===== src/rtl/sap_pkg.sv =====
// rtl/sap_pkg.sv - shared opcodes, T-state encodings and control word layout for the SAP-1 sequencer
package sap_pkg;

    // Instruction opcodes (upper nibble of the instruction register)
    localparam logic [3:0] OP_LDA = 4'h0;
    localparam logic [3:0] OP_ADD = 4'h1;
    localparam logic [3:0] OP_SUB = 4'h2;
    localparam logic [3:0] OP_JMP = 4'h3;
    localparam logic [3:0] OP_OUT = 4'hE;
    localparam logic [3:0] OP_HLT = 4'hF;

    // One-hot ring counter states, bit0 = T1
    localparam logic [5:0] T1 = 6'b000001;
    localparam logic [5:0] T2 = 6'b000010;
    localparam logic [5:0] T3 = 6'b000100;
    localparam logic [5:0] T4 = 6'b001000;
    localparam logic [5:0] T5 = 6'b010000;
    localparam logic [5:0] T6 = 6'b100000;

    // Control word, MSB first in this field order
    typedef struct packed {
        logic cp;
        logic ep;
        logic lm;
        logic mar_en;
        logic ce;
        logic li;
        logic ei;
        logic la;
        logic ea;
        logic su;
        logic eu;
        logic lb;
        logic lo;
        logic lp;
    } ctrl_word_t;

endpackage


===== src/rtl/sap_ring_counter.sv =====
// rtl/sap_ring_counter.sv - six-state one-hot T-state ring counter
//
// Ports:
//   clk     in   ring advances on the falling edge
//   clr     in   asynchronous active-high reset to T1
//   freeze  in   hold the current state (used while halted)
//   t_state out  one-hot state, bit0 = T1
module sap_ring_counter
    import sap_pkg::*;
(
    input  logic       clk,
    input  logic       clr,
    input  logic       freeze,
    output logic [5:0] t_state
);

    logic [5:0] t_state_q;
    logic [5:0] t_state_d;

    always_comb begin
        t_state_d = t_state_q;
        // Any non-one-hot pattern is recovered to T1, even while frozen.
        if (!$onehot(t_state_q)) begin
            t_state_d = T1;
        end else if (!freeze) begin
            t_state_d = {t_state_q[4:0], t_state_q[5]};
        end
    end

    always_ff @(negedge clk or posedge clr) begin
        if (clr) begin
            t_state_q <= T1;
        end else begin
            t_state_q <= t_state_d;
        end
    end

    assign t_state = t_state_q;

endmodule


===== src/rtl/sap_controller_sequencer.sv =====
// rtl/sap_controller_sequencer.sv - SAP-1 controller-sequencer: ring counter plus opcode decode
//
// Optional feature macro: SAP_JUMP_EN (JMP opcode asserts ei/lp at T4).
//
// Parameters:
//   OP_W           opcode width
//   HALT_ON_UNDEF  1 = undefined opcode halts like HLT, 0 = executes as NOP
// Ports:
//   clk      in   system clock; state advances on the falling edge
//   clr      in   asynchronous active-high reset; forces all strobes low
//   opcode   in   instruction register bits [7:4]
//   t_state  out  one-hot ring counter, bit0 = T1
//   cp ep lm mar_en ce li ei la ea su eu lb lo lp  out  datapath strobes
//   halt     out  processor halted
module sap_controller_sequencer
    import sap_pkg::*;
#(
    parameter int OP_W          = 4,
    parameter int HALT_ON_UNDEF = 0
) (
    input  logic            clk,
    input  logic            clr,
    input  logic [OP_W-1:0] opcode,
    output logic [5:0]      t_state,
    output logic            cp,
    output logic            ep,
    output logic            lm,
    output logic            mar_en,
    output logic            ce,
    output logic            li,
    output logic            ei,
    output logic            la,
    output logic            ea,
    output logic            su,
    output logic            eu,
    output logic            lb,
    output logic            lo,
    output logic            lp,
    output logic            halt
);

    logic [OP_W-1:0] op_q;
    logic [OP_W-1:0] op_d;
    logic            halt_q;
    logic            halt_d;
    ctrl_word_t      cw;

    logic is_lda;
    logic is_add;
    logic is_sub;
    logic is_jmp;
    logic is_out;
    logic is_hlt;
    logic op_defined;
    logic halts_here;

    sap_ring_counter u_ring (
        .clk     (clk),
        .clr     (clr),
        .freeze  (halt_q),
        .t_state (t_state)
    );

    assign is_lda = (op_q == OP_W'(OP_LDA));
    assign is_add = (op_q == OP_W'(OP_ADD));
    assign is_sub = (op_q == OP_W'(OP_SUB));
    assign is_out = (op_q == OP_W'(OP_OUT));
    assign is_hlt = (op_q == OP_W'(OP_HLT));
`ifdef SAP_JUMP_EN
    assign is_jmp = (op_q == OP_W'(OP_JMP));
`else
    assign is_jmp = 1'b0;
`endif

    assign op_defined = is_lda | is_add | is_sub | is_out | is_hlt | is_jmp;
    assign halts_here = is_hlt | ((HALT_ON_UNDEF != 0) & ~op_defined);

    // Opcode is captured as T3 ends (after li); halt latches as T4 ends.
    always_comb begin
        op_d   = op_q;
        halt_d = halt_q;
        if (!halt_q && (t_state == T3)) begin
            op_d = opcode;
        end
        if (!halt_q && (t_state == T4) && halts_here) begin
            halt_d = 1'b1;
        end
    end

    always_ff @(negedge clk or posedge clr) begin
        if (clr) begin
            op_q   <= '0;
            halt_q <= 1'b0;
        end else begin
            op_q   <= op_d;
            halt_q <= halt_d;
        end
    end

    always_comb begin
        cw = '0;
        if (!clr && !halt_q) begin
            case (t_state)
                T1: begin
                    cw.ep = 1'b1;
                    cw.lm = 1'b1;
                end
                T2: cw.cp = 1'b1;
                T3: begin
                    cw.ce = 1'b1;
                    cw.li = 1'b1;
                end
                T4: begin
                    if (is_lda || is_add || is_sub) begin
                        cw.ei = 1'b1;
                        cw.lm = 1'b1;
                    end else if (is_out) begin
                        cw.ea = 1'b1;
                        cw.lo = 1'b1;
                    end else if (is_jmp) begin
                        cw.ei = 1'b1;
                        cw.lp = 1'b1;
                    end
                end
                T5: begin
                    if (is_lda) begin
                        cw.ce = 1'b1;
                        cw.la = 1'b1;
                    end else if (is_add || is_sub) begin
                        cw.ce = 1'b1;
                        cw.lb = 1'b1;
                    end
                end
                T6: begin
                    if (is_add || is_sub) begin
                        cw.eu = 1'b1;
                        cw.la = 1'b1;
                        cw.su = is_sub;
                    end
                end
                default: ;
            endcase
        end
        // The address register gates both load and output with its enable.
        cw.mar_en = cw.lm | cw.ce;
    end

    assign cp     = cw.cp;
    assign ep     = cw.ep;
    assign lm     = cw.lm;
    assign mar_en = cw.mar_en;
    assign ce     = cw.ce;
    assign li     = cw.li;
    assign ei     = cw.ei;
    assign la     = cw.la;
    assign ea     = cw.ea;
    assign su     = cw.su;
    assign eu     = cw.eu;
    assign lb     = cw.lb;
    assign lo     = cw.lo;
    assign lp     = cw.lp;
    assign halt   = halt_q;

endmodule

===== config.mk =====
export PLATFORM = ihp-sg13g2
export DESIGN_NAME = sap_controller_sequencer
export DESIGN_NICKNAME = d
export VERILOG_FILES = /design/src/rtl/sap_pkg.sv /design/src/rtl/sap_ring_counter.sv /design/src/rtl/sap_controller_sequencer.sv
export SDC_FILE = /design/constraint.sdc
export NUM_CORES = 1
export LEC_CHECK = 0
export ABC_AREA = 0
export BUFFER_PORTS_ARGS = -buffer_cell sg13g2_buf_4
export CAP_MARGIN = 20
export CELL_PAD_IN_SITES_DETAIL_PLACEMENT = 0
export CELL_PAD_IN_SITES_GLOBAL_PLACEMENT = 1
export CORE_AREA = 20 20 83 86
export CTS_CLUSTER_DIAMETER = 80
export DETAILED_ROUTE_END_ITERATION = 8
export DIE_AREA = 0 0 103 106
export PLACE_DENSITY = 0.74
export SLEW_MARGIN = 20
export SYNTH_ARGS = -nofsm -noshare
export SYNTH_HDL_FRONTEND = slang
export SYNTH_SLANG_ARGS = --single-unit

===== constraint.sdc =====
create_clock -name clk -period 1.25 [get_ports clk]
set_input_delay 0.1875 -clock clk [delete_from_list [all_inputs] [get_ports clk]]
set_output_delay 0.1875 -clock clk [all_outputs]
set_load 0.02 [all_outputs]

* Yosys cells after proc, flatten, opt, wreduce, memory -nomap -nowiden
Cells that the tools add are included.
** Storage, ports and cells
- Bits in registers :: 11
- Input bits :: 6
- Output and inout port bits :: 21
- Logic and storage cells :: 55
** Cells by class
- Add/sub/neg operators :: 5
- Equal/unequal tests :: 12
- Multiplexer cells :: 24
- Bitwise gates (word level) :: 1
- Reductions and logical operators :: 10
** Operator list (number)
- $mux 1 :: 13
- $mux 6 :: 2
- $mux 10 :: 1
- $eq 4x4->1 const B :: 2
- $mux 2 :: 4
- $add 1x1->2 :: 3
- $add 3x3->3 :: 2
- $eq 6x1->1 const B :: 1
- $eq 6x2->1 const B :: 1
- $eq 6x3->1 const B :: 1
- $eq 6x4->1 const B :: 1
- $eq 6x5->1 const B :: 1
- $eq 6x6->1 const B :: 1
- $pmux 1 s2 :: 3
- $eq 4x1->1 const B :: 1
- $eq 4x2->1 const B :: 1
- $logic_and 1x1->1 :: 4
- $logic_not 4->1 :: 1
- $eq 3x1->1 const B :: 1
- $logic_or 1x1->1 :: 3
- $mux 3 :: 1
- $logic_not 1->1 :: 2
- $ne 2x2->1 const B :: 1
- $or 1x1->1 :: 1

* Depth between registers and ports, before layout
Gate-level depths: netlist (run 1).
- Depth in word-level cells :: 7
- Depth in mapped cells :: 6
- Mapped depth without buffers :: 4

* Hierarchy
Synthesis (run 1) repeated with hierarchy kept, for this count alone.
** Second synthesis, totals
- Cell total of the unflattened synthesis :: 107
- Area total of the unflattened synthesis :: 1556.6 µm²
** Modules (own cells, without submodules)
- sap_controller_sequencer :: times used 1, cells an instance 55, area each 785.6 µm², seq. area each 244.9 µm²
- sap_ring_counter :: times used 1, cells an instance 52, area each 771.0 µm², seq. area each 293.9 µm²

==> qor.csv, run 1 <==
stage;metric;value;unit
global_route;first_global_vias;983;
setup_path;path_buf_inv;2;
global_route;grt-ovfl-total;0;
worst_hold_path;whs_path_depth;2;
floorplanning;core;3770;um^2
timing;tightest_slew;0.176;ns
cts;cts.sinks;11;
detailed_routing;routed_wl;3970;um
timing;slew_violations;0;
yosys;yosys-top-cells-area;dfrbpq_1 (40%), nor2_1 (6.5%), mux2_1 (5.4%), nor4_1 (4.1%), a22oi_1 (4.0%);
timing;rsz0062_at_grt;true;
setup_path;crit_fanout;3;
setup_path;timing.rr.end;op_q[2];
placed_design;dp_hpwl;2850;um
cells_and_area;syn_to_final_growth;87.3;%
cts;cts_tree;built;
cells_and_area;layout.nets;192;
timing;setup-tns-final;-8.34;ns
placed_design;portBuffers;25;
floorplanning;die_w;103;um
setup_path;crit_path_start_kind;register;
yosys;ys.warnings.count;1;
cells_and_area;multi_input_area;789;um^2
cells_and_area;regArea;552;um^2
detailed_routing;wire_per_inst;21.5;um
worst_hold_path;hold_path_end;u_ring.t_state[1];
timing;setup_ws;-0.583;ns
cts;clockBufferDepth;2;
floorplanning;fp.dieH;106;um
detailed_routing;vias_per_cell;5.23;
setup_path;crit_chain;nor2b_2 -> buf_2 -> and2_2 -> a21oi_1 -> o21ai_1 -> buf_4;
cells_and_area;drive_gt1_frac;0.405;
cells_and_area;post-route-util;0.665;
setup_path;max_stage_delay;0.19;ns
timing;drv_fanout;0;
setup_path;path_class;register to primary output;
pwr;p_leak;0.102;uW
cells_and_area;fillers;201;
floorplanning;tapCellCount;0;
yosys;syn-num-nets;99;
timing;hold_viol_final;0;
cts;cts_made_buffers;3;
pwr;ir_drop;8.40;mV
yosys;yosysTopAreaCellShare;0.402;
setup_path;cpMaxStageDelayCell;dfrbpq_2;
worst_hold_path;hold_class;register to register;
setup_path;critPathArrivalTime;1.65;ns
yosys;synth.most_common_cell;nor2_1;
cts;path_clk_slew;0.03;ns
yosys;synth.distinct_cells;29;
detailed_routing;drt_iter0_drc;34;
detailed_routing;drc;0;
setup_path;rrSetupSlack;0.10;ns
placed_design;pre_cts_ws;-0.380;ns
cts;hold_buffers;0;
pwr;p_per_area;886;nW/um^2
floorplanning;start_util;0.355;
timing;fin_skew;0.0118;ns
status;violations;setup timing;
detailed_routing;dr.pass1.iters;4;
setup_path;cp.required;1.06;ns
global_route;antenna_found_initial;0;
setup_path;r2r-start;u_ring.t_state[4];
cts;htreeDepth;1;
detailed_routing;ant_nets;0;
floorplanning;dieArea;10900;um^2
yosys;synth_cells;93;
yosys;synth-seq-area-share;0.402;
global_route;grt_start_max_net_pins;9;
cts;clkLatencyLatePin;0.21;ns
timing;max_slew_margin;0.930;
yosys;syn_avg_cell_area;14.4;um^2
timing;setup_viol;20;
floorplanning;ios;27;
floorplanning;num_rows;16;
yosys;synth-main-ff-cell;dfrbpq_1;
global_route;grt_pass1_wl;6010;um
yosys;ys_ff_latch;11;
flow_run;drv_cap;0;
setup_path;endpoint_kind;primary output;
detailed_routing;via_count;968;
placed_design;routabilityCongestion;0.508;
yosys;yosys.area.top_type;dfrbpq_1;
pwr;power;2230;uW
worst_hold_path;hp-start;u_ring.t_state[2];
cts;clockRootBuffer;buf_2;
cells_and_area;n_antenna_cell;0;
status;outcome;finished with violations;
setup_path;critPathTopFamily;simple AND/OR/NAND/NOR gates;
global_route;grt_use_total;0.0498;
setup_path;r2r_cells;7;
yosys;netlist_top_cells_count;nor2_1 (12), dfrbpq_1 (11), inv_1 (7);
yosys;synth_area;1340;um^2
==> routing by layer <==
metal / track usage / vias to the layer above / share of wire / wire (um)
Metal5: 0 / - / 0 / 0
Metal4: 0 / 0 / 0.012 / 49
Metal3: 0.0695 / 14 / 0.40 / 1580
Metal2: 0.141 / 441 / 0.59 / 2340
Metal1: - / 513 / - / -
==> where the power goes <==
group | switching [uW] | internal (uW) | total, uW
combinational | 571 | 702 | 1270
sequential | 74.0 | 675 | 749
clock | 127 | 77.7 | 205
total | 772 | 1450 | 2230
==> cells in the final DEF (no fill, tap or decap), types with 3 or more instances in the layout <==
cell type and instances:
a21oi_1 3, a22oi_1 5, and2_1 3, buf_1 42, buf_2 10, buf_4 16
buf_8 16, dfrbpq_1 4, dfrbpq_2 7, inv_1 16, mux2_1 4, nand2_2 3
nand3_1 4, nor2_1 6, nor2_2 9, nor2b_2 3, nor4_1 3, o21ai_1 3
==> worst register-to-register path, stage by stage (launching register included) <==
cell      delay (ns)
dfrbpq_2        0.20
nor2_2          0.09
nand4_1         0.17
buf_2           0.12
buf_1           0.07
buf_1           0.08
nor2_2          0.12
mux2_1          0.19
==> logic make-up after synthesis <==
logic type	count (synthesis)	share of synthesized area
AOI/OAI and AO/OA	13	0.101
DFF	11	0.402
xor gates and xnor gates	2	0.0217
other	1	0.00541
and+or+nand+nor	51	0.348
buffers and inverters	11	0.0677
muxes	4	0.0541
==> sequential cells by signal (all words and copies together) (netlist names) <==
name and flops:
u_ring.t_state 6, op_q 4, halt 1
==> how the worst max path moves through the flow <==
stage / from / endpoint / slack [ns] / cells past startpoint
2_1_floorplan: u_ring.t_state[2] / lo / -0.44 / 6
3_3_place_gp: u_ring.t_state[1] / ce / -0.39 / 5
3_5_place_dp: u_ring.t_state[1] / ce / -0.38 / 5
4_1_cts: u_ring.t_state[3] / ce / -0.58 / 5
5_1_grt: u_ring.t_state[0] / su / -0.65 / 5
6_report: u_ring.t_state[0] / mar_en / -0.58 / 6
==> layout make-up <==
type / count / share of cell area
clock inverters: 12 / 0.0260
inverters: 6 / 0.0188
multi-input cells: 70 / 0.314
clock buffers: 3 / 0.0108
repair buffers: 82 / 0.408
flip-flops and latches: 11 / 0.220
tie cells: 1 / 0.00289
==> per-stage QoR <==
stage	hold slack [ns]	area, um^2	cells
after floorplan	0.327	1410	93
after global placement	0.405	2010	153
after detailed placement	0.412	2010	153
after CTS	0.396	2430	184
after global routing	0.396	2510	185
final	0.377	2510	185
==> what timing repair did <==
action	in CTS	in global routing
pin swaps	8	13
setup buffers	19	14
gates resized for setup	33	17
setup endpoints to repair	20	24
hold endpoints to repair	0	0
No activity file was read; power rests on OpenSTA's default activity.
==> run 2, diff against run 1 <==
Settings changed: GPL_TIMING_DRIVEN set to 0, MAX_ROUTING_LAYER set to Metal4.
Clock period 1.25 ns to 2.2 ns, I/O delays scaled along.
==> run 2 against run 1 <==
  * Worst setup slack gained 0.25 ns
  * The run still ends with setup timing unresolved
  * Total power shrank 48%
  * Utilization shrank 3.5 points
  * Largest power group unchanged
  * Non-clock buffer count shrank 9
  * Critical endpoint is now lm
  * Via count shrank 6.4%
  * Combinational power shrank 53%
  * Clock-buffer cell count is the same
  * Sequential power shrank 42%
==> qor.csv, run 2 (synthesis results as in run 1) <==
stage;metric;value;unit
cts;path_clk_slew;0.03;ns
timing;slew_violations;0;
worst_hold_path;hp-start;op_q[3];
setup_path;crit_start;u_ring.t_state[3];
cts;clockRootBuffer;buf_2;
global_route;grt_use_total;0.0749;
pwr;ir_drop;4.32;mV
timing;max_slew_margin;0.903;
timing;tightest_slew;0.243;ns
setup_path;r2r-start;u_ring.t_state[3];
cts;htreeDepth;1;
floorplanning;num_rows;16;
setup_path;critPathArrivalTime;2.21;ns
cells_and_area;mostFrequentLayoutCells;buf_1 (31), buf_4 (20), inv_1 (15), buf_2 (15), nor2_2 (9);
cells_and_area;fin_area;2380;um^2
status;outcome;finished with violations;
timing;drv_fanout;0;
detailed_routing;wire_per_inst;21.6;um
setup_path;crit_fanout;2;
worst_hold_path;hold_class;register to register;
cells_and_area;drive_gt1_frac;0.438;
detailed_routing;ant_nets;0;
setup_path;crit_path_start_kind;register;
detailed_routing;via_count;906;
cts;cts.sinks;11;
global_route;antenna_found_initial;0;
floorplanning;dieArea;10900;um^2
cells_and_area;final_common_cell;buf_1;
timing;fin_skew;0.0123;ns
pwr;p_leak;0.105;uW
placed_design;portBuffers;25;
floorplanning;core;3770;um^2
floorplanning;die_w;103;um
detailed_routing;drc;0;
cts;clkLatencyLatePin;0.21;ns
cells_and_area;post-route-util;0.631;
detailed_routing;vias_per_cell;5.15;
cts;hold_buffers;0;
cells_and_area;syn_to_final_growth;77.5;%
timing;rsz0062_at_grt;true;
detailed_routing;dr.pass1.iters;4;
global_route;grt_start_max_net_pins;9;
timing;hold_viol_final;0;
setup_path;endpoint_kind;primary output;
status;violations;setup timing;
cts;cts_tree;built;
global_route;first_global_vias;975;
cts;cts_made_buffers;3;
global_route;grt-ovfl-total;0;
timing;setup_ws;-0.338;ns
cells_and_area;largest_register_ffs;6;
floorplanning;start_util;0.355;
placed_design;placed_cell_area;1790;um^2
global_route;grt_pass1_wl;6300;um
floorplanning;ios;27;
pwr;p_per_area;482;nW/um^2
placed_design;dp_hpwl;2500;um
placed_design;pre_cts_ws;-0.318;ns
setup_path;path_class;register to primary output;
floorplanning;tapCellCount;0;
cells_and_area;fillers;219;
floorplanning;fp.dieH;106;um
detailed_routing;drt_iter0_drc;44;
cells_and_area;n_antenna_cell;0;
placed_design;routabilityCongestion;0.632;
cells_and_area;layout.nets;183;
timing;setup_viol;13;
timing;setup-tns-final;-3.65;ns
cts;clockBufferDepth;2;
flow_run;drv_cap;0;
setup_path;cp.required;1.87;ns
detailed_routing;routed_wl;3810;um
## run 2: changes by cell type in the layout (fill, tap and decap cells not counted), sizes merged
cell  previous run  this run
buf             85        76
## run 2: repair_timing
action,in CTS,in global routing
pin swaps,13,11
setup endpoints to repair,13,20
hold endpoints to repair,0,0
setup buffers,46,9
gates resized for setup,26,18
## run 2: path summary, 6_finish.rpt
path                                     end  slack (ns)  cells after the start
max in group asynchronous            op_q[1]        0.39                      3
max                                       lm       -0.34                      7
max reg2reg                          op_q[3]        0.26                     20
min in group asynchronous  u_ring.t_state[5]        1.49                      2
min                                  op_q[3]        0.35                      1
min reg2reg                          op_q[3]        0.35                      1
## run 2: worst max-delay path, cell delays in order, from the launching register on
cell and delay, ns:
dfrbpq_2 0.20, buf_8 0.07, nor2b_2 0.10, and3_2 0.15, buf_2 0.09, and2_2 0.11
or2_1 0.09, buf_8 0.08
## run 2: metal layers
layer	global-route usage	wire length [um]	vias to the layer above
Metal4	0.00276	112	0
Metal5	-	0	-
Metal2	0.154	2170	391
Metal1	-	-	495
Metal3	0.0695	1530	20
## run 2: through the flow
| stage | hold WS [ns] | instances | total power (uW) |
|---|---|---|---|
| 2_1_floorplan | 0.327 | 93 | 751 |
| 3_3_place_gp | 0.322 | 118 | 892 |
| 3_5_place_dp | 0.348 | 123 | 905 |
| 4_1_cts | 0.355 | 181 | 1120 |
| 5_1_grt | 0.366 | 176 | 1230 |
| 6_report | 0.354 | 176 | 1150 |
## run 2: area by class of cell
cell class | count | area, um^2 | share of cell area
repair buffers | 71 | 887 | 0.373
inverters | 6 | 38.1 | 0.0160
clock buffers | 3 | 27.2 | 0.0114
plain buffers | 2 | 16.3 | 0.00686
clock inverters | 12 | 65.3 | 0.0274
tie cells | 1 | 7.26 | 0.00305
flip-flops and latches | 11 | 552 | 0.232
multi-input cells | 70 | 787 | 0.331
## run 2: report_power, final
part / total [uW] / internal [uW] / switching [uW]
clock: 116 / 44.1 / 71.6
combinational: 594 / 315 / 280
sequential: 438 / 384 / 54.4
total: 1150 / 742 / 406
